===== src/rtl/pipe_ctrl_pkg.sv =====
// Shared types and constants for the pipeline stall/flush controller
// and the hazard logic that reuses its register-field definitions.
package pipe_ctrl_pkg;

  localparam int REG_ADDR_W = 5;
  localparam logic [REG_ADDR_W-1:0] REG_ZERO = 5'd0;

  typedef enum logic [1:0] {
    RUN  = 2'd0,
    WAIT = 2'd1,
    ERR  = 2'd2
  } state_e;

endpackage


===== src/rtl/pipe_stall_ctrl_if.sv =====
// Hazard inputs and stage-register controls between the pipeline datapath
// (master) and the stall controller (slave).
interface pipe_stall_ctrl_if #(
  parameter int CNT_W = 16
);
  import pipe_ctrl_pkg::*;

  logic [REG_ADDR_W-1:0] id_rs;
  logic [REG_ADDR_W-1:0] id_rt;
  logic                  id_uses_rs;
  logic                  id_uses_rt;
  logic                  ex_MemRead;
  logic [REG_ADDR_W-1:0] ex_write_reg;
  logic                  ex_branch_taken;
  logic                  mem_access;
  logic                  dmem_ready;

  logic                  dmem_req;
  logic                  pc_en;
  logic                  ifid_en;
  logic                  ifid_flush;
  logic                  idex_en;
  logic                  idex_flush;
  logic                  exmem_en;
  logic                  memwb_en;
  logic                  memwb_bubble;
  logic                  mem_err;
  logic [1:0]            state_o;
  logic [CNT_W-1:0]      stall_cnt;

  modport master (
    output id_rs, id_rt, id_uses_rs, id_uses_rt, ex_MemRead, ex_write_reg,
           ex_branch_taken, mem_access, dmem_ready,
    input  dmem_req, pc_en, ifid_en, ifid_flush, idex_en, idex_flush,
           exmem_en, memwb_en, memwb_bubble, mem_err, state_o, stall_cnt
  );

  modport slave (
    input  id_rs, id_rt, id_uses_rs, id_uses_rt, ex_MemRead, ex_write_reg,
           ex_branch_taken, mem_access, dmem_ready,
    output dmem_req, pc_en, ifid_en, ifid_flush, idex_en, idex_flush,
           exmem_en, memwb_en, memwb_bubble, mem_err, state_o, stall_cnt
  );

endinterface


===== src/rtl/pipe_stall_ctrl_load_use_detect.sv =====
// Load-use hazard: the ID instruction reads a register that the load in EX
// has not yet produced. $zero never creates a dependency.
module load_use_detect
  import pipe_ctrl_pkg::*;
(
  input  logic [REG_ADDR_W-1:0] id_rs_i,
  input  logic [REG_ADDR_W-1:0] id_rt_i,
  input  logic                  id_uses_rs_i,
  input  logic                  id_uses_rt_i,
  input  logic                  ex_mem_read_i,
  input  logic [REG_ADDR_W-1:0] ex_write_reg_i,
  output logic                  luh_o
);

  logic rs_hit;
  logic rt_hit;

  assign rs_hit = id_uses_rs_i & (id_rs_i == ex_write_reg_i);
  assign rt_hit = id_uses_rt_i & (id_rt_i == ex_write_reg_i);
  assign luh_o  = ex_mem_read_i & (ex_write_reg_i != REG_ZERO) & (rs_hit | rt_hit);

endmodule


===== src/rtl/pipe_stall_ctrl.sv =====
// Stall/flush scheduler for the 5-stage pipeline: load-use bubbles, branch
// squash, memory-wait freeze with timeout into a sticky error state.
//
// state | meaning
// RUN   | normal flow; load-use and branch handling active
// WAIT  | data memory access outstanding, upstream stages frozen
// ERR   | memory timeout; pipe frozen until reset
module pipe_stall_ctrl
  import pipe_ctrl_pkg::*;
#(
  parameter int MEM_TIMEOUT = 15,
  parameter int CNT_W       = 16
) (
  input  logic               clk,
  input  logic               reset,
  pipe_stall_ctrl_if.slave   bus
);

  localparam int                WAIT_W    = $clog2(MEM_TIMEOUT + 1);
  localparam logic [WAIT_W-1:0] WAIT_LAST = WAIT_W'(MEM_TIMEOUT - 1);

  state_e              state_q, state_d;
  logic [WAIT_W-1:0]   wait_cnt_q, wait_cnt_d;
  logic [CNT_W-1:0]    stall_cnt_q, stall_cnt_d;
  logic                luh;
  logic                mem_stall;
  logic                stall_evt;
  logic                timeout;

  logic dmem_req, pc_en, ifid_en, ifid_flush, idex_en, idex_flush;
  logic exmem_en, memwb_en, memwb_bubble;

  load_use_detect u_load_use_detect (
    .id_rs_i        (bus.id_rs),
    .id_rt_i        (bus.id_rt),
    .id_uses_rs_i   (bus.id_uses_rs),
    .id_uses_rt_i   (bus.id_uses_rt),
    .ex_mem_read_i  (bus.ex_MemRead),
    .ex_write_reg_i (bus.ex_write_reg),
    .luh_o          (luh)
  );

  assign mem_stall = (state_q != ERR) & bus.mem_access & ~bus.dmem_ready;
  assign timeout   = mem_stall & (wait_cnt_q == WAIT_LAST);
  // A squashed ID instruction cannot cause a load-use stall.
  assign stall_evt = (state_q != ERR) & (mem_stall | (luh & ~bus.ex_branch_taken));

  always_ff @(posedge clk or negedge reset) begin
    if (!reset) begin
      state_q <= RUN;
    end else begin
      state_q <= state_d;
    end
  end

  always_comb begin
    state_d = state_q;
    case (state_q)
      RUN: begin
        if (timeout)        state_d = ERR;
        else if (mem_stall) state_d = WAIT;
      end
      WAIT: begin
        if (!mem_stall)     state_d = RUN;
        else if (timeout)   state_d = ERR;
      end
      ERR:                  state_d = ERR;
      default:              state_d = RUN;
    endcase
  end

  always_comb begin
    dmem_req     = 1'b0;
    pc_en        = 1'b0;
    ifid_en      = 1'b0;
    ifid_flush   = 1'b0;
    idex_en      = 1'b0;
    idex_flush   = 1'b0;
    exmem_en     = 1'b0;
    memwb_en     = 1'b0;
    memwb_bubble = 1'b0;
    // Everything is forced low while reset is held, abandoning any access.
    if (reset) begin
      dmem_req = bus.mem_access & (state_q != ERR);
      if (state_q == ERR) begin
        memwb_bubble = 1'b1;
      end else if (mem_stall) begin
        memwb_en     = 1'b1;
        memwb_bubble = 1'b1;
      end else if (bus.ex_branch_taken) begin
        pc_en      = 1'b1;
        ifid_en    = 1'b1;
        ifid_flush = 1'b1;
        idex_en    = 1'b1;
        idex_flush = 1'b1;
        exmem_en   = 1'b1;
        memwb_en   = 1'b1;
      end else if (luh) begin
        idex_en    = 1'b1;
        idex_flush = 1'b1;
        exmem_en   = 1'b1;
        memwb_en   = 1'b1;
      end else begin
        pc_en    = 1'b1;
        ifid_en  = 1'b1;
        idex_en  = 1'b1;
        exmem_en = 1'b1;
        memwb_en = 1'b1;
      end
    end
  end

  always_comb begin
    wait_cnt_d  = mem_stall ? wait_cnt_q + 1'b1 : '0;
    stall_cnt_d = stall_cnt_q;
    if (stall_evt && (stall_cnt_q != '1)) begin
      stall_cnt_d = stall_cnt_q + 1'b1;
    end
  end

  always_ff @(posedge clk or negedge reset) begin
    if (!reset) begin
      wait_cnt_q  <= '0;
      stall_cnt_q <= '0;
    end else begin
      wait_cnt_q  <= wait_cnt_d;
      stall_cnt_q <= stall_cnt_d;
    end
  end

  assign bus.dmem_req     = dmem_req;
  assign bus.pc_en        = pc_en;
  assign bus.ifid_en      = ifid_en;
  assign bus.ifid_flush   = ifid_flush;
  assign bus.idex_en      = idex_en;
  assign bus.idex_flush   = idex_flush;
  assign bus.exmem_en     = exmem_en;
  assign bus.memwb_en     = memwb_en;
  assign bus.memwb_bubble = memwb_bubble;
  assign bus.mem_err      = reset & (state_q == ERR);
  assign bus.state_o      = state_q;
  assign bus.stall_cnt    = stall_cnt_q;

endmodule


===== src/flat_wrapper.sv =====
// flat-port wrapper written by rule: the top's interface ports become plain ports
module pipe_stall_ctrl_flat import pipe_ctrl_pkg::*;
#(
  parameter int MEM_TIMEOUT = 15,
  parameter int CNT_W       = 16
)
  (clk, reset, bus_id_rs, bus_id_rt, bus_id_uses_rs, bus_id_uses_rt, bus_ex_MemRead, bus_ex_write_reg, bus_ex_branch_taken, bus_mem_access, bus_dmem_ready, bus_dmem_req, bus_pc_en, bus_ifid_en, bus_ifid_flush, bus_idex_en, bus_idex_flush, bus_exmem_en, bus_memwb_en, bus_memwb_bubble, bus_mem_err, bus_state_o, bus_stall_cnt);
  pipe_stall_ctrl_if #(.CNT_W(CNT_W)) bus_i ();
  input  logic clk;
  input  logic reset;
  input wire logic [$bits(bus_i.id_rs)-1:0] bus_id_rs;
  input wire logic [$bits(bus_i.id_rt)-1:0] bus_id_rt;
  input wire logic [$bits(bus_i.id_uses_rs)-1:0] bus_id_uses_rs;
  input wire logic [$bits(bus_i.id_uses_rt)-1:0] bus_id_uses_rt;
  input wire logic [$bits(bus_i.ex_MemRead)-1:0] bus_ex_MemRead;
  input wire logic [$bits(bus_i.ex_write_reg)-1:0] bus_ex_write_reg;
  input wire logic [$bits(bus_i.ex_branch_taken)-1:0] bus_ex_branch_taken;
  input wire logic [$bits(bus_i.mem_access)-1:0] bus_mem_access;
  input wire logic [$bits(bus_i.dmem_ready)-1:0] bus_dmem_ready;
  output wire logic [$bits(bus_i.dmem_req)-1:0] bus_dmem_req;
  output wire logic [$bits(bus_i.pc_en)-1:0] bus_pc_en;
  output wire logic [$bits(bus_i.ifid_en)-1:0] bus_ifid_en;
  output wire logic [$bits(bus_i.ifid_flush)-1:0] bus_ifid_flush;
  output wire logic [$bits(bus_i.idex_en)-1:0] bus_idex_en;
  output wire logic [$bits(bus_i.idex_flush)-1:0] bus_idex_flush;
  output wire logic [$bits(bus_i.exmem_en)-1:0] bus_exmem_en;
  output wire logic [$bits(bus_i.memwb_en)-1:0] bus_memwb_en;
  output wire logic [$bits(bus_i.memwb_bubble)-1:0] bus_memwb_bubble;
  output wire logic [$bits(bus_i.mem_err)-1:0] bus_mem_err;
  output wire logic [$bits(bus_i.state_o)-1:0] bus_state_o;
  output wire logic [$bits(bus_i.stall_cnt)-1:0] bus_stall_cnt;
  assign bus_i.id_rs = bus_id_rs;
  assign bus_i.id_rt = bus_id_rt;
  assign bus_i.id_uses_rs = bus_id_uses_rs;
  assign bus_i.id_uses_rt = bus_id_uses_rt;
  assign bus_i.ex_MemRead = bus_ex_MemRead;
  assign bus_i.ex_write_reg = bus_ex_write_reg;
  assign bus_i.ex_branch_taken = bus_ex_branch_taken;
  assign bus_i.mem_access = bus_mem_access;
  assign bus_i.dmem_ready = bus_dmem_ready;
  assign bus_dmem_req = bus_i.dmem_req;
  assign bus_pc_en = bus_i.pc_en;
  assign bus_ifid_en = bus_i.ifid_en;
  assign bus_ifid_flush = bus_i.ifid_flush;
  assign bus_idex_en = bus_i.idex_en;
  assign bus_idex_flush = bus_i.idex_flush;
  assign bus_exmem_en = bus_i.exmem_en;
  assign bus_memwb_en = bus_i.memwb_en;
  assign bus_memwb_bubble = bus_i.memwb_bubble;
  assign bus_mem_err = bus_i.mem_err;
  assign bus_state_o = bus_i.state_o;
  assign bus_stall_cnt = bus_i.stall_cnt;
  pipe_stall_ctrl #(.MEM_TIMEOUT(MEM_TIMEOUT), .CNT_W(CNT_W)) u_core (.clk(clk), .reset(reset), .bus(bus_i));
endmodule

===== config.mk =====
export PLATFORM = asap7
export DESIGN_NAME = pipe_stall_ctrl_flat
export DESIGN_NICKNAME = d
export VERILOG_FILES = /design/src/rtl/pipe_ctrl_pkg.sv /design/src/rtl/pipe_stall_ctrl_if.sv /design/src/rtl/pipe_stall_ctrl_load_use_detect.sv /design/src/rtl/pipe_stall_ctrl.sv /design/src/flat_wrapper.sv
export SDC_FILE = /design/constraint.sdc
export NUM_CORES = 1
export LEC_CHECK = 0
export ABC_CLOCK_PERIOD_IN_PS = 203
export BUFFER_PORTS_ARGS = -buffer_cell BUFx2_ASAP7_75t_R
export CAP_MARGIN = 20
export CELL_PAD_IN_SITES_DETAIL_PLACEMENT = 0
export CELL_PAD_IN_SITES_GLOBAL_PLACEMENT = 1
export CORE_ASPECT_RATIO = 0.9
export CORE_UTILIZATION = 30
export CORNER = BC
export CTS_CLUSTER_SIZE = 14
export DETAILED_ROUTE_END_ITERATION = 10
export HOLD_SLACK_MARGIN = 12.0
export PLACE_DENSITY_LB_ADDON = 0.2
export SETUP_SLACK_MARGIN = 15.0
export SLEW_MARGIN = 15
export SYNTH_ARGS = -nofsm -noshare
export SYNTH_HDL_FRONTEND = slang
export SYNTH_HIERARCHICAL = 1
export SYNTH_MINIMUM_KEEP_SIZE = 0
export SYNTH_SLANG_ARGS = --single-unit

===== constraint.sdc =====
# times in ps, capacitances in fF
create_clock -name clk -period 203 [get_ports clk]
set_input_delay 0 -clock clk [delete_from_list [all_inputs] [get_ports clk]]
set_output_delay 0 -clock clk [all_outputs]
set_load 3 [all_outputs]

===== asap7_excerpts/config.mk =====
# From asap7/config.mk (excerpt)
# A value set with ?= is a default, which the design's own settings replace.
export DONT_USE_CELLS          = *x1p*_ASAP7* *xp*_ASAP7*
export DONT_USE_CELLS          += SDF* ICG*
export IO_PLACER_H             ?= M4
export IO_PLACER_V             ?= M5
export PLACE_DENSITY ?= 0.60
export MIN_ROUTING_LAYER       ?= M2
export MIN_CLK_ROUTING_LAYER   ?= M4
export MAX_ROUTING_LAYER       ?= M7

===== asap7_excerpts/tech.lef =====
# From asap7/lef/asap7_tech_1x_201209.lef (excerpt)
LAYER M1
  TYPE ROUTING ;
  DIRECTION VERTICAL ;
  PITCH 0.036 ;
  WIDTH 0.018 ;
END M1
LAYER M2
  TYPE ROUTING ;
  DIRECTION HORIZONTAL ;
  WIDTH 0.018 ;
  PITCH 0.045 0.036 ;
END M2
LAYER M3
  TYPE ROUTING ;
  DIRECTION VERTICAL ;
  PITCH 0.036 ;
  WIDTH 0.018 ;
END M3
LAYER M4
  TYPE ROUTING ;
  DIRECTION HORIZONTAL ;
  PITCH 0.048 ;
  WIDTH 0.024 ;
END M4
LAYER M5
  TYPE ROUTING ;
  DIRECTION VERTICAL ;
  PITCH 0.048 ;
  WIDTH 0.024 ;
END M5
LAYER M6
  TYPE ROUTING ;
  DIRECTION HORIZONTAL ;
  PITCH 0.064 ;
  WIDTH 0.032 ;
END M6
LAYER M7
  TYPE ROUTING ;
  DIRECTION VERTICAL ;
  PITCH 0.064 ;
  WIDTH 0.032 ;
  TYPE ROUTING ;
  DIRECTION VERTICAL ;
END M7
# From asap7/lef/asap7sc7p5t_28_R_1x_220121a.lef (excerpt)
SITE asap7sc7p5t
  CLASS CORE ;
  SIZE 0.054 BY 0.270 ;
END asap7sc7p5t

===== asap7_excerpts/setRC.tcl =====
# From asap7/setRC.tcl (excerpt)
# Resistance in kohm and capacitance in fF, per um of wire. Final timing uses extracted values instead.
set_layer_rc -layer M2 -resistance 4.62311E-02 -capacitance 1.84542E-01
set_layer_rc -layer M3 -resistance 3.63251E-02 -capacitance 1.53955E-01
set_layer_rc -layer M4 -resistance 2.03083E-02 -capacitance 1.89434E-01
set_layer_rc -layer M5 -resistance 1.93005E-02 -capacitance 1.71593E-01
set_layer_rc -layer M6 -resistance 1.18619E-02 -capacitance 1.76146E-01
set_layer_rc -layer M7 -resistance 1.25311E-02 -capacitance 1.47030E-01
set_wire_rc -signal -resistance 3.23151E-02 -capacitance 1.73323E-01
set_wire_rc -clock -resistance 5.13971E-02 -capacitance 1.44549E-01

===== asap7_excerpts/cells.lib =====
/* Excerpt of the cell library that the flow read, with its values unchanged. It holds, for a
   selection of cell families, the type with the most instances after synthesis (run 1). It also
   covers part of the worst setup path after layout (run 1). Delay tables are given for some arcs of
   that path. The other tables are samples, cut to their first index points. All files have the
   units and conditions of the first. Everything else is left out. */
/* asap7/lib/NLDM/asap7sc7p5t_AO_RVT_FF_nldm_211120.lib.gz */
library (asap7sc7p5t_AO_RVT_FF_nldm_211120) {
  delay_model : table_lookup;
  capacitive_load_unit (1,ff);
  leakage_power_unit : "1pW";
  time_unit : "1ps";
  voltage_unit : "1V";
  nom_temperature : 0;
  nom_voltage : 0.77;
  operating_conditions (PVT_0P77V_0C) {
    process : 1;
    temperature : 0;
    voltage : 0.77;
  }
  lu_table_template (delay_template_7x7_x1) {
    variable_1 : input_net_transition;
    variable_2 : total_output_net_capacitance;
  }
  cell (AO21x1_ASAP7_75t_R) {
    area : 0.08748;
    pin (Y) {
      direction : output;
      function : "(A1 * A2) + (B)";
      max_capacitance : 46.08;
      timing () {
        related_pin : "A2";
        timing_sense : positive_unate;
        timing_type : combinational;
        cell_rise (delay_template_7x7_x1) {
          index_1 ("5, 10, 20, 40, 80, 160, 320");
          index_2 ("0.72, 1.44, 2.88, 5.76, 11.52, 23.04, 46.08");
          values ( \
            "12.3905, 14.6609, 18.7278, 26.4243, 41.5564, 71.7318, 132", \
            "13.773, 16.0403, 20.1113, 27.8128, 42.9539, 73.1253, 133.401", \
            "15.9433, 18.2661, 22.3658, 30.0145, 45.1426, 75.31, 135.583", \
            "18.6427, 20.9522, 25.113, 32.9493, 48.1292, 78.3025, 138.572", \
            "22.2918, 24.644, 28.7704, 36.5386, 51.8416, 82.3442, 142.557", \
            "26.7957, 29.3292, 33.5759, 41.3537, 56.4963, 86.8103, 147.537", \
            "31.6977, 34.6586, 39.2014, 47.1008, 62.3716, 92.7601, 153.257" \
          );
        }
      }
    }
    pin (A1) {
      direction : input;
      capacitance : 0.620008;
      rise_capacitance : 0.620008;
      fall_capacitance : 0.611597;
    }
    pin (A2) {
      direction : input;
      capacitance : 0.634173;
      rise_capacitance : 0.634173;
      fall_capacitance : 0.634001;
    }
    pin (B) {
      direction : input;
      capacitance : 0.634463;
      rise_capacitance : 0.626818;
      fall_capacitance : 0.634463;
    }
  }
}
/* asap7/lib/NLDM/asap7sc7p5t_INVBUF_RVT_FF_nldm_220122.lib.gz */
library (asap7sc7p5t_INVBUF_RVT_FF_nldm_211120) {
  cell (INVx1_ASAP7_75t_R) {
    area : 0.04374;
    leakage_power () {
      value : 32.6162;
    }
    pin (Y) {
      direction : output;
      function : "!A";
      max_capacitance : 46.08;
    }
    pin (A) {
      direction : input;
      capacitance : 0.683716;
      rise_capacitance : 0.683678;
      fall_capacitance : 0.683716;
    }
  }
}
/* asap7/lib/NLDM/asap7sc7p5t_SIMPLE_RVT_FF_nldm_211120.lib.gz */
library (asap7sc7p5t_SIMPLE_RVT_FF_nldm_250407) {
  lu_table_template (delay_template_7x7) {
    variable_1 : input_net_transition;
    variable_2 : total_output_net_capacitance;
  }
  power_lut_template (power_template_7x7) {
    variable_1 : input_transition_time;
    variable_2 : total_output_net_capacitance;
  }
  cell (AND3x1_ASAP7_75t_R) {
    area : 0.08748;
    cell_leakage_power : 64.4823;
    leakage_power () {
      value : 64.4823;
    }
    pin (Y) {
      direction : output;
      function : "(A * B * C)";
      max_capacitance : 46.08;
    }
    pin (A) {
      direction : input;
      capacitance : 0.653322;
      rise_capacitance : 0.652422;
      fall_capacitance : 0.653322;
    }
    pin (B) {
      direction : input;
      capacitance : 0.612447;
      rise_capacitance : 0.612447;
      fall_capacitance : 0.601276;
    }
    pin (C) {
      direction : input;
      capacitance : 0.645417;
      rise_capacitance : 0.645417;
      fall_capacitance : 0.633478;
    }
  }
  cell (AND4x2_ASAP7_75t_R) {
    area : 0.11664;
    pin (Y) {
      direction : output;
      function : "(A * B * C * D)";
      max_capacitance : 92.16;
      timing () {
        related_pin : "B";
        timing_sense : positive_unate;
        timing_type : combinational;
        cell_rise (delay_template_7x7) {
          index_1 ("5, 10, 20, 40, 80, 160, 320");
          index_2 ("1.44, 2.88, 5.76, 11.52, 23.04, 46.08, 92.16");
          values ( \
            "25.0869, 28.3533, 33.6849, 42.6622, 58.7168, 89.4469, 150.343", \
            "26.0284, 29.3006, 34.6245, 43.6034, 59.6647, 90.3998, 151.292", \
            "28.0405, 31.3066, 36.6259, 45.605, 61.6656, 92.4086, 153.307", \
            "31.7898, 35.1173, 40.4947, 49.5146, 65.6185, 96.3557, 157.226", \
            "37.4246, 40.7826, 46.2263, 55.3756, 71.7192, 102.561, 163.428", \
            "45.8357, 49.3269, 54.8835, 64.0628, 80.3542, 111.429, 172.51", \
            "57.8999, 61.711, 67.5984, 77.0484, 93.4662, 124.503, 185.355" \
          );
        }
      }
    }
    pin (A) {
      direction : input;
      capacitance : 0.656848;
      rise_capacitance : 0.655768;
      fall_capacitance : 0.656848;
    }
    pin (B) {
      direction : input;
      capacitance : 0.613642;
      rise_capacitance : 0.613642;
      fall_capacitance : 0.602716;
    }
    pin (C) {
      direction : input;
      capacitance : 0.611367;
      rise_capacitance : 0.611367;
      fall_capacitance : 0.600087;
    }
    pin (D) {
      direction : input;
      capacitance : 0.629098;
      rise_capacitance : 0.629098;
      fall_capacitance : 0.616871;
    }
  }
  cell (XNOR2x2_ASAP7_75t_R) {
    area : 0.16038;
    cell_leakage_power : 154.365;
    leakage_power () {
      value : 154.365;
    }
    pin (Y) {
      direction : output;
      function : "(A * B) + (!A * !B)";
      max_capacitance : 92.16;
      internal_power () {
        related_pin : "B";
        rise_power (power_template_7x7) {
          index_1 ("5, 10, 20");
          index_2 ("1.44, 2.88, 5.76");
          values ( \
            "1.28126, 1.30148, 1.31864", \
            "1.26902, 1.28803, 1.30624", \
            "1.2616, 1.28099, 1.29937" \
          );
        }
      }
    }
    pin (A) {
      direction : input;
      capacitance : 1.08224;
      rise_capacitance : 1.07583;
      fall_capacitance : 1.08224;
    }
    pin (B) {
      direction : input;
      capacitance : 1.01434;
      rise_capacitance : 1.01434;
      fall_capacitance : 0.918217;
    }
  }
}
/* asap7/lib/NLDM/asap7sc7p5t_SEQ_RVT_FF_nldm_220123.lib */
library (asap7sc7p5t_SEQ_RVT_FF_nldm_220123) {
  power_lut_template (passive_power_template_7x1) {
    variable_1 : input_transition_time;
  }
  cell (DFFASRHQNx1_ASAP7_75t_R) {
    area : 0.37908;
    leakage_power () {
      value : 190.671;
    }
    pin (QN) {
      direction : output;
      function : "IQN";
      max_capacitance : 46.08;
    }
    pin (CLK) {
      direction : input;
      capacitance : 0.503152;
      rise_capacitance : 0.503152;
      fall_capacitance : 0.502958;
      internal_power () {
        when : "(!D * !RESETN * !SETN * !QN)";
        rise_power (passive_power_template_7x1) {
          index_1 ("5, 10");
          values ( \
            "0.3345, 0.32966" \
          );
        }
      }
    }
    pin (D) {
      direction : input;
      capacitance : 0.623429;
      rise_capacitance : 0.623429;
      fall_capacitance : 0.620511;
    }
    pin (RESETN) {
      direction : input;
      capacitance : 0.802909;
      rise_capacitance : 0.802909;
      fall_capacitance : 0.800303;
    }
    pin (SETN) {
      direction : input;
      capacitance : 1.16446;
      rise_capacitance : 1.16211;
      fall_capacitance : 1.16446;
    }
    ff (IQN,IQNN) {
      clear : "!SETN";
      clocked_on : "CLK";
      next_state : "!D";
      preset : "!RESETN";
    }
  }
}

==> Word level (Yosys, flattened, before mapping) <==
Index checks and enable logic that the tools add are counted.
Widths: inputs -> output; s select.
{ "word_totals": {"ff_bits": 22, "inputBits": 23, "wordCells": 61, "out_inout_bits": 28} }
{ "op_classes": {"n_reduce_logical": 4, "n_mux": 29, "add_sub_neg": 2, "eq_ne": 9, "bitwise": 14} }
{ "ops": {"columns": ["op", "n"], "rows": [
  ["$mux 1", 23],
  ["$add 16x1->16 const B", 1],
  ["$ne 16x16->1 const B", 1],
  ["$and 1x1->1", 10],
  ["$eq 5x5->1", 2],
  ["$mux 2", 4],
  ["$pmux 2 s3", 1],
  ["$reduce_bool 5->1", 1],
  ["$add 4x1->4 const B", 1],
  ["$eq 4x4->1 const B", 1],
  ["$mux 4", 1],
  ["$ne 3x1->1 const B", 1],
  ["$ne 3x3->1 const B", 1],
  ["$eq 2x1->1 const B", 1],
  ["$eq 2x2->1 const B", 1],
  ["$logic_not 2->1", 1],
  ["$ne 2x2->1 const B", 1],
  ["$not 1->1", 2],
  ["$or 1x1->1", 2],
  ["$reduce_and 2->1", 1],
  ["$logic_and 1x1->1", 1]
]} }

==> Depth between registers and ports, before layout <==
Gate-level depths: netlist (run 1).
{ "logic_depth": {"depth_word": 9, "depth_mapped": 8, "depth_no_buf": 8} }

==> By module <==
The synthesis (run 1) kept the hierarchy.
{ "modules_own_cells": {"columns": ["module", "seq_area_each_um2", "area_per_inst_um2", "cells_per_inst", "instances"], "rows": [
  ["pipe_stall_ctrl", 8.340, 17.758, 119, 1],
  ["load_use_detect", 0.000, 2.216, 16, 1]
]} }

==> Worst setup path after synthesis (run 1) <==
OpenSTA, ideal clock, no wires.
{ "synth_timing": {"kind": "in2reg", "startpoint": "input bus_ex_write_reg[3]", "endpoint": "register u_core.stall_cnt_q[8], in the netlist u_core/bus.stall_cnt[8]", "setup_ps": 14.7, "setup_slack_ps": 17.6, "n_path_buf": 0, "arrival_time_ps": 170.7, "stages": 8, "cell_sequence": "XNOR2x2 AND4x1 AND3x1 OA211x2 AO22x1 AND3x2 OA211x2 XNOR2x2"} }
{ "synth_between": {"elab_chain_len": 8} }
{ "synth_rtl": {"columns": ["item", "line_no", "source"], "rows": [
  ["start, declared", "flat_wrapper.sv:16", "input wire logic [$bits(bus_i.ex_write_reg)-1:0] bus_ex_write_reg;"],
  ["$eq 5x5->1 (on tied branches)", "pipe_stall_ctrl_load_use_detect.sv:18, pipe_stall_ctrl_load_use_detect.sv:19", null],
  ["$and 1x1->1 (on tied branches)", "pipe_stall_ctrl_load_use_detect.sv:18, pipe_stall_ctrl_load_use_detect.sv:19", null],
  ["$or 1x1->1", "pipe_stall_ctrl_load_use_detect.sv:20", "assign luh_o = ex_mem_read_i & (ex_write_reg_i != REG_ZERO) & (rs_hit | rt_hit);"],
  ["$and 1x1->1 *", "pipe_stall_ctrl_load_use_detect.sv:20", null],
  ["via u_core.luh", "pipe_stall_ctrl.sv:25", "logic luh;"],
  ["$and 1x1->1 *", "pipe_stall_ctrl.sv:46", "assign stall_evt = (state_q != ERR) & (mem_stall | (luh & ~bus.ex_branch_taken));"],
  ["$or 1x1->1 *", "pipe_stall_ctrl.sv:46", null],
  ["$and 1x1->1 *", "pipe_stall_ctrl.sv:46", null],
  ["$logic_and 1x1->1 *", "pipe_stall_ctrl.sv:116", "if (stall_evt && (stall_cnt_q != '1)) begin"],
  ["end signal, assigned", "pipe_stall_ctrl.sv:127", "stall_cnt_q <= stall_cnt_d;"],
  ["end, declared", "pipe_stall_ctrl.sv:24", "logic [CNT_W-1:0] stall_cnt_q, stall_cnt_d;"]
]} }
The timed path passes the listed nets; every way through them passes the cells marked *.
A chain may end at the register's enable or synchronous reset.

==> Worst setup path in the final report (run 1) <==
{ "layout_timing": {"startpoint": "register u_core.stall_cnt_q[2], in the netlist u_core/bus.stall_cnt[2]", "endpoint": "register u_core.stall_cnt_q[13], in the netlist u_core/bus.stall_cnt[13]"} }
{ "layout_between": {"elab_chain_len": 2} }
{ "layout_rtl": {"columns": ["item"], "rows": [
  ["branches (longest 2 deep; another with $add 16x1->16)"]
]} }
Parallel ways; which one is timed is not known.

==> Use of the excerpt's cells after synthesis (run 1) <==
{ "synth_cells_by_type": {"columns": ["cell", "n", "area_um2"], "rows": [
  ["INVx1", 23, 1.006],
  ["DFFASRHQNx1", 22, 8.340],
  ["XNOR2x2", 12, 1.925],
  ["AND3x1", 9, 0.787],
  ["AO21x1", 2, 0.175],
  ["AND4x2", 1, 0.117],
  ["other types (28)", 66, 7.625],
  ["all cells", 135, 19.975]
]} }

==> Worst setup path after layout (run 1), arc by arc <==
With extracted wires. A load is pins plus wire; the timer also models wire resistance, so a delay can differ from the table's value at that load.
{ "layout_path_start": {"kind": "reg2reg", "launch_clk_at_ps": 36.0} }
{ "layout_arcs": {"columns": ["cell", "arc", "edge_in_out", "input_wire_delay_ps", "in_slew_ps", "output_load_fF", "cell_delay_ps", "out_arrival_ps"], "rows": [
  ["DFFASRHQNx1", "CLK->QN", "rise->fall", 0.0, 29.2, 2.39, 50.6, 86.7],
  ["OR4x2", "A->Y", "fall->fall", 0.4, 25.0, 4.24, 38.4, 125.5],
  ["NOR3x1", "A->Y", "fall->rise", 0.7, 20.6, 2.15, 14.5, 140.6],
  ["AND4x2", "B->Y", "rise->rise", 0.2, 21.0, 5.28, 35.8, 176.6],
  ["AO21x1", "A2->Y", "rise->rise", 0.4, 24.4, 1.24, 18.2, 195.1],
  ["AND2x4", "B->Y", "rise->rise", 0.1, 11.1, 0.85, 14.0, 209.3]
]} }
{ "layout_capture": {"arrival_time_ps": 209.3, "t_required_ps": 226.2, "setup_slack_ps": 16.8} }

==> impl_metrics.prom, run 1 <==
# TYPE chip_impl_metric gauge
chip_impl_metric{name="initial_core_util",unit="%"} 31.0
chip_impl_metric{name="clkPwrFrac",unit="%"} 38.6
chip_impl_metric{name="clock_insertion_delay_at_the_later_pin_of_the_skew_report",unit="ps"} 36
chip_impl_metric{name="layout_overhead_on_the_synthesized_area",unit="%"} 43.8
chip_impl_metric{name="floorplan.die_area",unit="um2"} 103
chip_impl_metric{name="relSlewSlack",unit="%"} 77.3
chip_impl_metric{name="cts-htree-levels",unit=""} 1
chip_impl_metric{name="switchingPower",unit="mW"} 0.0712
chip_impl_info{name="timing_worst_setup_path_type",value="flop to flop"} 1
chip_impl_metric{name="synth.cell_area",unit="um2"} 20.0
chip_impl_info{name="critical-path-slowest-cell",value="DFFASRHQNx1_ASAP7_75t_R"} 1
chip_impl_metric{name="finalHoldViolCount",unit=""} 0
chip_impl_info{name="tritoncts",value="done"} 1
chip_impl_metric{name="timing.final.crit_period",unit="ps"} 186
chip_impl_metric{name="core-area",unit="um2"} 64.5
chip_impl_metric{name="final.fill_count",unit=""} 357
chip_impl_metric{name="synth_sequential_area_ratio",unit="%"} 41.8
chip_impl_metric{name="power.ir.vdd_worst",unit="uV"} 2620
chip_impl_metric{name="critical_path.n_buffers_inverters",unit=""} 0
chip_impl_metric{name="final_max_slew_viol_count",unit=""} 0
chip_impl_metric{name="critPathMaxFanout",unit=""} 4
chip_impl_info{name="worst_hold_path_type",value="input pin to flop"} 1
chip_impl_metric{name="cp_data_arrival_time",unit="ps"} 209
chip_impl_metric{name="clkSinkCount",unit=""} 22
chip_impl_info{name="commonest_non_fill_non_tap_cell_in_the_layout",value="BUFx2_ASAP7_75t_R"} 1
chip_impl_metric{name="die-height",unit="um"} 9.74
chip_impl_metric{name="place.detailed.instances",unit=""} 272
chip_impl_metric{name="antenna_cells",unit=""} 0
chip_impl_metric{name="vias_per_inst",unit=""} 5.46
chip_impl_info{name="mostFrequentLayoutCells",value="BUFx2_ASAP7_75t_R, INVx1_ASAP7_75t_R, DFFASRHQNx1_ASAP7_75t_R, TIEHIx1_ASAP7_75t_R, BUFx3_ASAP7_75t_R"} 1
chip_impl_metric{name="track_usage",unit="%"} 5.28
chip_impl_info{name="ys_flop_type",value="DFFASRHQNx1_ASAP7_75t_R"} 1
chip_impl_metric{name="dpl_cell_area",unit="um2"} 27.1
chip_impl_metric{name="detailed_route_drc_error_count",unit=""} 0
chip_impl_info{name="cts-root-buf",value="BUFx2_ASAP7_75t_R"} 1
chip_impl_metric{name="swShare",unit="%"} 29.3
chip_impl_metric{name="syn_area_per_cell",unit="um2"} 0.148
chip_impl_metric{name="fin_hold_ws",unit="ps"} 14.0
chip_impl_metric{name="detailed_route_wire_length",unit="um"} 428
chip_impl_metric{name="syn_inst",unit=""} 135
chip_impl_metric{name="wire_length_of_the_first_global_routing_pass",unit="um"} 710
chip_impl_metric{name="maximum_number_of_pins_on_one_net_before_global_route_repair",unit=""} 23
chip_impl_metric{name="clk_path_buf_depth",unit=""} 2
chip_impl_metric{name="worst_slack_at_placement",unit="ps"} -2.34
chip_impl_metric{name="p_int",unit="mW"} 0.172
chip_impl_metric{name="grt-ovfl-total",unit=""} 0
chip_impl_metric{name="post_route_cells_drive_above_1_share",unit="%"} 52.3
chip_impl_metric{name="fin_cells",unit=""} 291
chip_impl_metric{name="ys_ff_latch",unit=""} 22
chip_impl_metric{name="design.portCount",unit=""} 51
chip_impl_metric{name="worst_pin_slew",unit="ps"} 72.8
chip_impl_metric{name="via_count",unit=""} 1589
chip_impl_metric{name="total_negative_slack",unit="ps"} 0
chip_impl_metric{name="timing.critical_path.slowest_cell_delay",unit="ps"} 51
chip_impl_metric{name="combinationalPowerShare",unit="%"} 17.9
chip_impl_metric{name="finish.utilization",unit="%"} 44.5
chip_impl_metric{name="power-per-cell-area",unit="mW/mm2"} 8450
chip_impl_metric{name="grt_pass1_vias",unit=""} 1651
chip_impl_metric{name="fin_area",unit="um2"} 28.7
chip_impl_metric{name="final.setup.worst_slack",unit="ps"} 16.8
chip_impl_metric{name="fp.dieW",unit="um"} 10.6
chip_impl_metric{name="post_route_ant_nets",unit=""} 0
chip_impl_metric{name="drt_iter0_markers",unit=""} 13
chip_impl_metric{name="routabilityCongestion",unit=""} 0.560
chip_impl_metric{name="ys.warnings.count",unit=""} 34
chip_impl_metric{name="seq_power_share",unit="%"} 43.5
chip_impl_metric{name="finClkSkew",unit="ps"} 3.78
chip_impl_info{name="setup.worst_path.end_class",value="flop"} 1
chip_impl_metric{name="max_freq",unit="MHz"} 5370
chip_impl_metric{name="ys_types",unit=""} 34
chip_impl_metric{name="final_min_period_over_clock_period",unit="%"} 91.7
chip_impl_metric{name="setup_viol",unit=""} 0
chip_impl_info{name="outcome",value="finished, final reports clean"} 1
chip_impl_info{name="critical_path.top_delay_family",value="simple AND/OR/NAND/NOR gates"} 1
chip_impl_metric{name="leakagePower",unit="nW"} 17.9
chip_impl_info{name="worstSetupStartpointType",value="flop"} 1
chip_impl_metric{name="row_count",unit=""} 28
chip_impl_metric{name="crit_required",unit="ps"} 226
chip_impl_metric{name="max-cap-violations",unit=""} 0
chip_impl_metric{name="wire_per_inst",unit="um"} 1.47
chip_impl_metric{name="drt-pass1-iter-count",unit=""} 2
chip_impl_metric{name="cts_made_buffers",unit=""} 3
chip_impl_metric{name="post-dp-hpwl",unit="um"} 353
chip_impl_metric{name="synth_async_sr_flop_share",unit="%"} 100
chip_impl_info{name="path_cells",value="OR4x2 > NOR3x1 > AND4x2 > AO21x1 > AND2x4"} 1
chip_impl_metric{name="final_nets",unit=""} 259
chip_impl_metric{name="design_power_total",unit="mW"} 0.243
chip_impl_metric{name="buffer_ports.inserted",unit=""} 50
chip_impl_metric{name="clock_transition_at_the_register_clock_pins_on_the_worst_setup_and_hold_paths_after_cts",unit="ps"} 29
chip_impl_info{name="rsz0062_at_grt",value="true"} 1
[flip-flops by register name (all words and copies together) (netlist names)]
register / cells
u_core/wait_cnt_q: 4
u_core/bus.stall_cnt: 16
u_core/bus.state_o: 2
[area by class of cell]
cell class	count	area, um2	area share [%]
multi-input cells	83	10.2	35.6
well taps	56	1.63	5.69
inverters	26	1.18	4.11
flip-flops and latches	22	8.34	29.0
tie cells	22	0.962	3.35
clock buffers	4	0.394	1.37
repair buffers	78	5.98	20.8
[synth_stat cells, types with 4 or more instances]
cell type / number / share of area [%]
AND2x2_ASAP7_75t_R: 4 / 1.8
AND3x1_ASAP7_75t_R: 9 / 3.9
AOI21x1_ASAP7_75t_R: 4 / 2.3
DFFASRHQNx1_ASAP7_75t_R: 22 / 42
INVx1_ASAP7_75t_R: 23 / 5.0
NAND2x1_ASAP7_75t_R: 4 / 1.8
OA21x2_ASAP7_75t_R: 4 / 2.0
OR3x1_ASAP7_75t_R: 4 / 1.8
OR4x2_ASAP7_75t_R: 4 / 2.3
XNOR2x1_ASAP7_75t_R: 6 / 5.3
XNOR2x2_ASAP7_75t_R: 12 / 9.6
[timing repair]
action / 4_1_cts / 5_1_grt
setup buffers: 3 / 4
pin swaps: 1 / 5
endpoints found under the setup margin: 8 / 9
hold endpoints to repair: 29 / 0
resized for setup: 1 / 0
hold buffers: 8 / 0
[power groups by stage]
| stage | combinational (mW) | sequential [mW] | clock, mW |
|---|---|---|---|
| final | 0.0434 | 0.106 | 0.0938 |
| after global routing | 0.0456 | 0.106 | 0.100 |
| after CTS | 0.0434 | 0.106 | 0.0962 |
| after detailed placement | 0.0404 | 0.109 | 0 |
| after global placement | 0.0399 | 0.109 | 0 |
| after floorplan | 0.0217 | 0.109 | 0 |
[routing by layer]
metal / routed length, um / GRT usage [%] / up-vias
M7: 0 / 0 / -
M6: 0 / 0 / 0
M5: 37 / 2.84 / 0
M4: 25 / 1.86 / 48
M3: 221 / 10.9 / 74
M2: 144 / 10.2 / 850
M1: - / - / 617
[kinds of logic after synthesis]
| family | count (synthesis) | share of synthesized area (%) |
|---|---|---|
| AOI/OAI and AO/OA | 18 | 10.1 |
| xor gates and xnor gates | 20 | 16.5 |
| buffers and inverters | 29 | 7.08 |
| DFF | 22 | 41.8 |
| other | 1 | 0.219 |
| and+or+nand+nor | 45 | 24.3 |
[final timing paths]
check / startpoint / end / slack (ps) / depth (start not counted)
min reg2reg: u_core/bus.stall_cnt[15]$_DFFE_PN0P_ / u_core/bus.stall_cnt[15]$_DFFE_PN0P_ / 41 / 1
max reg2reg: u_core/bus.stall_cnt[2]$_DFFE_PN0P_ / u_core/bus.stall_cnt[13]$_DFFE_PN0P_ / 17 / 5
min: bus_ex_branch_taken / u_core/bus.stall_cnt[0]$_DFFE_PN0P_ / 14 / 5
max in group asynchronous: reset / u_core/wait_cnt_q[1]$_DFF_PN0_ / 163 / 5
min in group asynchronous: reset / u_core/bus.stall_cnt[2]$_DFFE_PN0P_ / 20 / 5
max: u_core/bus.stall_cnt[2]$_DFFE_PN0P_ / u_core/bus.stall_cnt[13]$_DFFE_PN0P_ / 17 / 5
[worst min-delay path, delay by kind of cell]
kind,cells,cell delay (ps)
compound gates,2,34
simple gates,1,13
buf+inv,2,18
Power figures use the tool's default switching activity.
==> run 2, diff against run 1 <==
- RECOVER_POWER: unset -> 100
- REMOVE_ABC_BUFFERS: unset -> 1
==> run 2 against run 1 <==
Against the previous run:
- non-clock buffer count unchanged
- register-to-register slack worse by 3 ps
- critical path depth unchanged
- wire length up 2.3%
- first-iteration DRC count up 46%
- global-route usage up 0.12 points
- clock power about the same
- final cell count unchanged
- utilization down 0.68 points
- design area down 1.5%
- critical endpoint unchanged
- clock skew down 0.24 ps
- combinational power about the same
==> impl_metrics.prom, run 2 (same netlist as run 1, synthesis figures left out) <==
# TYPE chip_impl_metric gauge
chip_impl_metric{name="vias_per_inst",unit=""} 5.53
chip_impl_metric{name="track_usage",unit="%"} 5.41
chip_impl_metric{name="post_route_ant_nets",unit=""} 0
chip_impl_metric{name="timing.critical_path.slowest_cell_delay",unit="ps"} 47
chip_impl_metric{name="crit_required",unit="ps"} 226
chip_impl_metric{name="leakagePower",unit="nW"} 17.1
chip_impl_info{name="mostFrequentLayoutCells",value="BUFx2_ASAP7_75t_R, INVx1_ASAP7_75t_R, DFFASRHQNx1_ASAP7_75t_R, TIEHIx1_ASAP7_75t_R, XNOR2x2_ASAP7_75t_R"} 1
chip_impl_metric{name="swShare",unit="%"} 29.3
chip_impl_metric{name="initial_core_util",unit="%"} 31.0
chip_impl_metric{name="buffer_ports.inserted",unit=""} 50
chip_impl_metric{name="die-height",unit="um"} 9.74
chip_impl_metric{name="detailed_route_wire_length",unit="um"} 438
chip_impl_metric{name="post-dp-hpwl",unit="um"} 353
chip_impl_info{name="worst_hold_path_type",value="input pin to flop"} 1
chip_impl_metric{name="critPathMaxFanout",unit=""} 4
chip_impl_metric{name="final_nets",unit=""} 259
chip_impl_metric{name="seq_power_share",unit="%"} 43.6
chip_impl_metric{name="clock_transition_at_the_register_clock_pins_on_the_worst_setup_and_hold_paths_after_cts",unit="ps"} 29
chip_impl_info{name="rsz0062_at_grt",value="true"} 1
chip_impl_metric{name="wire_length_of_the_first_global_routing_pass",unit="um"} 720
chip_impl_metric{name="power-per-cell-area",unit="mW/mm2"} 8570
chip_impl_metric{name="relSlewSlack",unit="%"} 77.0
chip_impl_info{name="setup.worst_path.end_class",value="flop"} 1
chip_impl_metric{name="cp_data_arrival_time",unit="ps"} 212
chip_impl_metric{name="timing.final.crit_period",unit="ps"} 189
chip_impl_metric{name="core-area",unit="um2"} 64.5
chip_impl_metric{name="cts-htree-levels",unit=""} 1
chip_impl_metric{name="grt-ovfl-total",unit=""} 0
chip_impl_metric{name="max_freq",unit="MHz"} 5280
chip_impl_metric{name="worst_pin_slew",unit="ps"} 73.5
chip_impl_metric{name="clk_path_buf_depth",unit=""} 2
chip_impl_metric{name="finalHoldViolCount",unit=""} 0
chip_impl_metric{name="finClkSkew",unit="ps"} 3.54
chip_impl_metric{name="via_count",unit=""} 1608
chip_impl_metric{name="layout_overhead_on_the_synthesized_area",unit="%"} 41.6
chip_impl_metric{name="clock_insertion_delay_at_the_later_pin_of_the_skew_report",unit="ps"} 36
chip_impl_metric{name="max-cap-violations",unit=""} 0
chip_impl_metric{name="routabilityCongestion",unit=""} 0.542
chip_impl_metric{name="antenna_cells",unit=""} 0
chip_impl_metric{name="final_min_period_over_clock_period",unit="%"} 93.3
chip_impl_metric{name="maximum_number_of_pins_on_one_net_before_global_route_repair",unit=""} 23
chip_impl_metric{name="post_route_cells_drive_above_1_share",unit="%"} 50.2
chip_impl_info{name="cts-root-buf",value="BUFx2_ASAP7_75t_R"} 1
chip_impl_metric{name="p_int",unit="mW"} 0.171
chip_impl_metric{name="clkPwrFrac",unit="%"} 38.6
chip_impl_metric{name="switchingPower",unit="mW"} 0.0710
chip_impl_metric{name="detailed_route_drc_error_count",unit=""} 0
chip_impl_info{name="timing_worst_setup_path_type",value="flop to flop"} 1
chip_impl_metric{name="grt_pass1_vias",unit=""} 1646
chip_impl_metric{name="cts_made_buffers",unit=""} 3
chip_impl_info{name="outcome",value="finished, final reports clean"} 1
chip_impl_info{name="tritoncts",value="done"} 1
chip_impl_metric{name="row_count",unit=""} 28
chip_impl_metric{name="final_max_slew_viol_count",unit=""} 0
chip_impl_info{name="worstSetupStartpointType",value="flop"} 1
chip_impl_info{name="critical-path-slowest-cell",value="DFFASRHQNx1_ASAP7_75t_R"} 1
chip_impl_metric{name="power.ir.vdd_worst",unit="uV"} 2690
chip_impl_metric{name="fp.dieW",unit="um"} 10.6
chip_impl_metric{name="largest_register_ffs",unit=""} 16
chip_impl_info{name="path_cells",value="OR5x1 > NOR3x1 > AND4x1 > AO21x1 > AND2x4"} 1
chip_impl_metric{name="floorplan.die_area",unit="um2"} 103
chip_impl_metric{name="total_negative_slack",unit="ps"} 0
chip_impl_metric{name="combinationalPowerShare",unit="%"} 17.8
chip_impl_metric{name="fin_hold_ws",unit="ps"} 12.9
chip_impl_metric{name="setup_viol",unit=""} 0
chip_impl_info{name="commonest_non_fill_non_tap_cell_in_the_layout",value="BUFx2_ASAP7_75t_R"} 1
chip_impl_metric{name="clkSinkCount",unit=""} 22
chip_impl_metric{name="drt_iter0_markers",unit=""} 19
chip_impl_metric{name="wire_per_inst",unit="um"} 1.51
chip_impl_metric{name="drt-pass1-iter-count",unit=""} 2
chip_impl_metric{name="design.portCount",unit=""} 51
[run 2: cell types whose count changed in the layout (fill, tap and decap cells not counted)]
cell / before / now
BUFx2_ASAP7_75t_R: 61 / 75
BUFx3_ASAP7_75t_R: 20 / 6
INVx1_ASAP7_75t_R: 23 / 26
INVx2_ASAP7_75t_R: 3 / 0
AND4x1_ASAP7_75t_R: 3 / 4
AND4x2_ASAP7_75t_R: 1 / 0
AND5x1_ASAP7_75t_R: 0 / 1
AND5x2_ASAP7_75t_R: 1 / 0
[run 2: layer usage]
| layer | up-vias | global-route usage (%) | wire, um |
|---|---|---|---|
| M1 | 616 | - | - |
| M2 | 869 | 10.0 | 147 |
| M3 | 78 | 11.4 | 226 |
| M4 | 45 | 1.78 | 26 |
| M5 | 0 | 3.12 | 38 |
| M6 | 0 | 0 | 0 |
| M7 | - | 0 | 0 |
[run 2: worst max-delay path: cells and delay by family (launching register included)]
family / cells / cell delay [ps]
and+or+nand+nor: 4 / 109
DFF: 1 / 47
AOI/OAI and AO/OA: 1 / 19
[run 2: power by group through the flow]
| stage | clock (mW) | combinational (mW) | sequential [mW] |
|---|---|---|---|
| floorplan | 0 | 0.0217 | 0.109 |
| detailed placement | 0 | 0.0404 | 0.109 |
| finish | 0.0937 | 0.0431 | 0.106 |
| global placement | 0 | 0.0400 | 0.109 |
| global route | 0.0996 | 0.0454 | 0.106 |
| CTS | 0.0964 | 0.0436 | 0.106 |
[run 2: path summary, 6_finish.rpt]
| path | startpoint | to | slack, ps | depth (start not counted) |
|---|---|---|---|---|
| setup / recovery | u_core/bus.stall_cnt[11]$_DFFE_PN0P_ | u_core/bus.stall_cnt[13]$_DFFE_PN0P_ | 14 | 5 |
| hold / removal | bus_ex_branch_taken | u_core/bus.stall_cnt[0]$_DFFE_PN0P_ | 13 | 5 |
| setup reg to reg | u_core/bus.stall_cnt[11]$_DFFE_PN0P_ | u_core/bus.stall_cnt[13]$_DFFE_PN0P_ | 14 | 5 |
| hold reg to reg | u_core/bus.stall_cnt[15]$_DFFE_PN0P_ | u_core/bus.stall_cnt[15]$_DFFE_PN0P_ | 41 | 1 |
| max in group asynchronous | reset | u_core/bus.stall_cnt[12]$_DFFE_PN0P_ | 157 | 5 |
| min in group asynchronous | reset | u_core/bus.stall_cnt[11]$_DFFE_PN0P_ | 26 | 5 |
[run 2: metrics by stage]
stage	utilization [%]	cell area [um2]	instances	setup slack, ps	power (mW)
after detailed placement	41.8	27.0	271	-4.35	0.150
final	43.9	28.3	291	13.7	0.242
after global routing	43.9	28.3	291	7.78	0.251
after global placement	41.8	27.0	271	-1.15	0.149
after floorplan	-	20.7	153	16.4	0.131
after CTS	44.4	28.6	290	15.1	0.246
[run 2: timing repair]
item                       in CTS  in global routing
hold buffers                    8                  0
resized for setup               1                  0
hold endpoints to repair       29                  0
setup buffers                   7                  1
pin swaps                       5                  6
setup endpoints to repair      11                  7
[run 2: cell type report]
class / instances / area, um2
timing repair buffer: 78 / 5.77
tap: 56 / 1.63
sequential: 22 / 8.34
clock buffer: 4 / 0.394
fill: 363 / 36.2
multi-input combinational: 83 / 10.0
inverter: 26 / 1.14
tie: 22 / 0.962
==> run 3, diff against run 2 <==
- CELL_PAD_IN_SITES_DETAIL_PLACEMENT: 0 -> 1
- CELL_PAD_IN_SITES_GLOBAL_PLACEMENT: 1 -> 2
- CORE_UTILIZATION: 30 -> 33
==> run 3 against run 2 <==
Against the previous run:
- clock skew up 0.67 ps
- worst hold slack got worse by 0.25 ps
- global-route usage is 1.0 points higher
- final cell count decreased by 0.34%
- combinational power hardly changed
- flip-flop and latch count unchanged
- critical path type unchanged
- sequential power is essentially flat
- clock power down 17%
- via count is essentially flat
- fmax up 0.20%
- total power is 6.4% lower
- wire length increased by 6.4%
==> impl_metrics.prom, run 3 (same netlist as run 1, synthesis figures left out) <==
# TYPE chip_impl_metric gauge
chip_impl_info{name="outcome",value="finished, final reports clean"} 1
chip_impl_metric{name="floorplan.die_area",unit="um2"} 95.7
chip_impl_metric{name="setup_viol",unit=""} 0
chip_impl_metric{name="wire_per_inst",unit="um"} 1.61
chip_impl_metric{name="relSlewSlack",unit="%"} 75.6
chip_impl_info{name="worst_hold_endpoint",value="u_core/bus.stall_cnt[0]$_DFFE_PN0P_"} 1
chip_impl_metric{name="fp.dieW",unit="um"} 10.2
chip_impl_metric{name="row_count",unit=""} 27
chip_impl_metric{name="critPathMaxFanout",unit=""} 4
chip_impl_metric{name="wl_m3",unit="um"} 224
chip_impl_metric{name="p_int",unit="mW"} 0.152
chip_impl_metric{name="crit_required",unit="ps"} 230
chip_impl_metric{name="finClkSkew",unit="ps"} 4.21
chip_impl_info{name="reg2reg_to",value="u_core/bus.stall_cnt[13]$_DFFE_PN0P_"} 1
chip_impl_metric{name="cts_made_buffers",unit=""} 3
chip_impl_metric{name="antenna_cells",unit=""} 0
chip_impl_metric{name="grt-ovfl-total",unit=""} 0
chip_impl_metric{name="final.fill_count",unit=""} 447
chip_impl_info{name="cts-root-buf",value="BUFx2_ASAP7_75t_R"} 1
chip_impl_metric{name="final_min_period_over_clock_period",unit="%"} 93.1
chip_impl_metric{name="switchingPower",unit="mW"} 0.0748
chip_impl_metric{name="final.setup.worst_slack",unit="ps"} 14.1
chip_impl_info{name="grt-busiest-layer",value="M2"} 1
chip_impl_metric{name="buffer_ports.inserted",unit=""} 50
chip_impl_info{name="worstSetupStartpointType",value="flop"} 1
chip_impl_metric{name="swShare",unit="%"} 32.9
chip_impl_metric{name="worst_slack_at_placement",unit="ps"} -3.96
chip_impl_info{name="worst_hold_path_type",value="input pin to flop"} 1
chip_impl_info{name="hold_path_startpoint",value="bus_ex_branch_taken"} 1
chip_impl_metric{name="dpl_cell_area",unit="um2"} 27.0
chip_impl_metric{name="final_max_slew_viol_count",unit=""} 0
chip_impl_metric{name="worst-r2r-setup-slack",unit="ps"} 14
chip_impl_metric{name="core-area",unit="um2"} 59.4
chip_impl_info{name="rsz0062_at_grt",value="true"} 1
chip_impl_metric{name="seq_power_share",unit="%"} 46.6
chip_impl_metric{name="final_nets",unit=""} 260
chip_impl_metric{name="die-height",unit="um"} 9.38
chip_impl_metric{name="post_route_ant_nets",unit=""} 0
chip_impl_metric{name="clkPwrFrac",unit="%"} 34.4
chip_impl_metric{name="grt_pass1_vias",unit=""} 1683
chip_impl_metric{name="fin_cells",unit=""} 290
chip_impl_metric{name="max_freq",unit="MHz"} 5290
chip_impl_metric{name="routabilityCongestion",unit=""} 0.557
chip_impl_metric{name="cp_data_arrival_time",unit="ps"} 216
chip_impl_metric{name="worst_pin_slew",unit="ps"} 78.1
chip_impl_metric{name="clock_insertion_delay_at_the_later_pin_of_the_skew_report",unit="ps"} 37
chip_impl_metric{name="clkSinkCount",unit=""} 22
chip_impl_metric{name="place.detailed.instances",unit=""} 270
chip_impl_info{name="mostFrequentLayoutCells",value="BUFx2_ASAP7_75t_R, INVx1_ASAP7_75t_R, DFFASRHQNx1_ASAP7_75t_R, TIEHIx1_ASAP7_75t_R, XNOR2x2_ASAP7_75t_R"} 1
chip_impl_metric{name="combinationalPowerShare",unit="%"} 19.0
chip_impl_metric{name="power.ir.vdd_worst",unit="uV"} 2190
chip_impl_metric{name="wire_length_of_the_first_global_routing_pass",unit="um"} 766
chip_impl_metric{name="initial_core_util",unit="%"} 33.6
chip_impl_metric{name="maximum_number_of_pins_on_one_net_before_global_route_repair",unit=""} 23
chip_impl_info{name="setup.worst_path.end_class",value="flop"} 1
chip_impl_metric{name="design.portCount",unit=""} 51
chip_impl_metric{name="drt-pass1-iter-count",unit=""} 2
chip_impl_metric{name="detailed_route_wire_length",unit="um"} 466
chip_impl_metric{name="max-cap-violations",unit=""} 0
chip_impl_metric{name="use_m3",unit="%"} 12.8
chip_impl_info{name="crit-reg2reg-launch",value="u_core/bus.stall_cnt[11]$_DFFE_PN0P_"} 1
chip_impl_metric{name="gr-usage-m4",unit="%"} 3.16
chip_impl_metric{name="via_count",unit=""} 1607
chip_impl_metric{name="finalHoldViolCount",unit=""} 0
chip_impl_metric{name="route.layer.m2.wl",unit="um"} 181
chip_impl_metric{name="clk_path_buf_depth",unit=""} 2
chip_impl_metric{name="total_negative_slack",unit="ps"} 0
chip_impl_info{name="commonest_non_fill_non_tap_cell_in_the_layout",value="BUFx2_ASAP7_75t_R"} 1
chip_impl_metric{name="post_route_cells_drive_above_1_share",unit="%"} 50.4
chip_impl_metric{name="layout_overhead_on_the_synthesized_area",unit="%"} 41.5
chip_impl_metric{name="vias_per_inst",unit=""} 5.54
chip_impl_metric{name="m2_usage",unit="%"} 13.3
chip_impl_metric{name="post-dp-hpwl",unit="um"} 367
chip_impl_metric{name="power-per-cell-area",unit="mW/mm2"} 8030
chip_impl_metric{name="clock_transition_at_the_register_clock_pins_on_the_worst_setup_and_hold_paths_after_cts",unit="ps"} 31
chip_impl_metric{name="m4_length",unit="um"} 37
chip_impl_metric{name="fin_area",unit="um2"} 28.3
chip_impl_info{name="tritoncts",value="done"} 1
chip_impl_metric{name="timing.final.crit_period",unit="ps"} 189
chip_impl_metric{name="reg2reg_depth",unit=""} 5
chip_impl_info{name="timing_worst_setup_path_type",value="flop to flop"} 1
chip_impl_metric{name="whs_path_cells",unit=""} 5
chip_impl_metric{name="detailed_route_drc_error_count",unit=""} 0
chip_impl_metric{name="leakagePower",unit="nW"} 17.3
chip_impl_metric{name="largest_register_ffs",unit=""} 16
chip_impl_metric{name="cts-htree-levels",unit=""} 1
chip_impl_metric{name="track_usage",unit="%"} 6.40
chip_impl_metric{name="drt_iter0_markers",unit=""} 30
==> run 3: cell count changes in the layout (fill, tap and decap cells not counted) <==
| cell | before | now |
|---|---|---|
| BUFx3_ASAP7_75t_R | 6 | 10 |
| BUFx2_ASAP7_75t_R | 75 | 72 |
| BUFx8_ASAP7_75t_R | 1 | 0 |
| INVx3_ASAP7_75t_R | 0 | 1 |
==> run 3: critical path, stage by stage, from the launching register on <==
cell and delay (ps):
DFFASRHQNx1_ASAP7_75t_R 48, OR5x1_ASAP7_75t_R 42, NOR3x1_ASAP7_75t_R 15, AND4x1_ASAP7_75t_R 38
AO21x1_ASAP7_75t_R 20, AND2x4_ASAP7_75t_R 14
==> run 3: timing repair <==
| item | in CTS | in global routing |
|---|---|---|
| hold buffers | 8 | 0 |
| pin swaps | 4 | 2 |
| setup buffers | 7 | 1 |
| setup endpoints to repair | 13 | 10 |
| gates resized for setup | 1 | 1 |
| endpoints found under the hold margin | 29 | 0 |
==> run 3: how the worst max path moves through the flow <==
stage | from | to
after global routing | u_core/bus.stall_cnt[11]$_DFFE_PN0P_ | u_core/bus.stall_cnt[5]$_DFFE_PN0P_
after global placement | bus_ex_write_reg[3] | u_core/bus.stall_cnt[9]$_DFFE_PN0P_
final | u_core/bus.stall_cnt[11]$_DFFE_PN0P_ | u_core/bus.stall_cnt[13]$_DFFE_PN0P_
after floorplan | u_core/bus.state_o[1]$_DFFE_PN0P_ | u_core/bus.stall_cnt[8]$_DFFE_PN0P_
after detailed placement | bus_ex_write_reg[3] | u_core/bus.stall_cnt[9]$_DFFE_PN0P_
after CTS | u_core/bus.stall_cnt[11]$_DFFE_PN0P_ | u_core/bus.stall_cnt[5]$_DFFE_PN0P_
==> run 3: area by class of cell <==
type / instances / area (um2) / share of cell area [%]
Clock inverter: 1 / 0.0729 / 0.258
Multi-Input combinational cell: 83 / 10.0 / 35.6
Clock buffer: 3 / 0.219 / 0.774
Timing Repair Buffer: 79 / 5.90 / 20.9
Sequential cell: 22 / 8.34 / 29.5
Inverter: 26 / 1.14 / 4.02
Tie cell: 22 / 0.962 / 3.41
Tap cell: 54 / 1.57 / 5.57
==> run 3: metrics by stage <==
step / hold WS, ps / utilization, % / power [mW]
CTS: 12.0 / 48.1 / 0.230
floorplan: -16.9 / - / 0.131
detailed placement: 21.2 / 45.5 / 0.150
global route: 14.0 / 47.5 / 0.236
finish: 12.7 / 47.5 / 0.227
global placement: 21.3 / 45.5 / 0.149
==> run 3: power by group through the flow <==
| stage | Sequential (mW) | Clock [mW] | Combinational, mW |
|---|---|---|---|
| floorplan | 0.109 | 0 | 0.0217 |
| global placement | 0.109 | 0 | 0.0400 |
| detailed placement | 0.109 | 0 | 0.0405 |
| CTS | 0.106 | 0.0810 | 0.0437 |
| global route | 0.106 | 0.0843 | 0.0456 |
| finish | 0.106 | 0.0780 | 0.0432 |
==> run 3: per-layer routing <==
metal  vias up  part of all wire, %
M1         618                    -
M7           -                    0
M4          33                  7.9
M6           0                    0
M3          76                   48
M2         880                   39
M5           0                  4.7
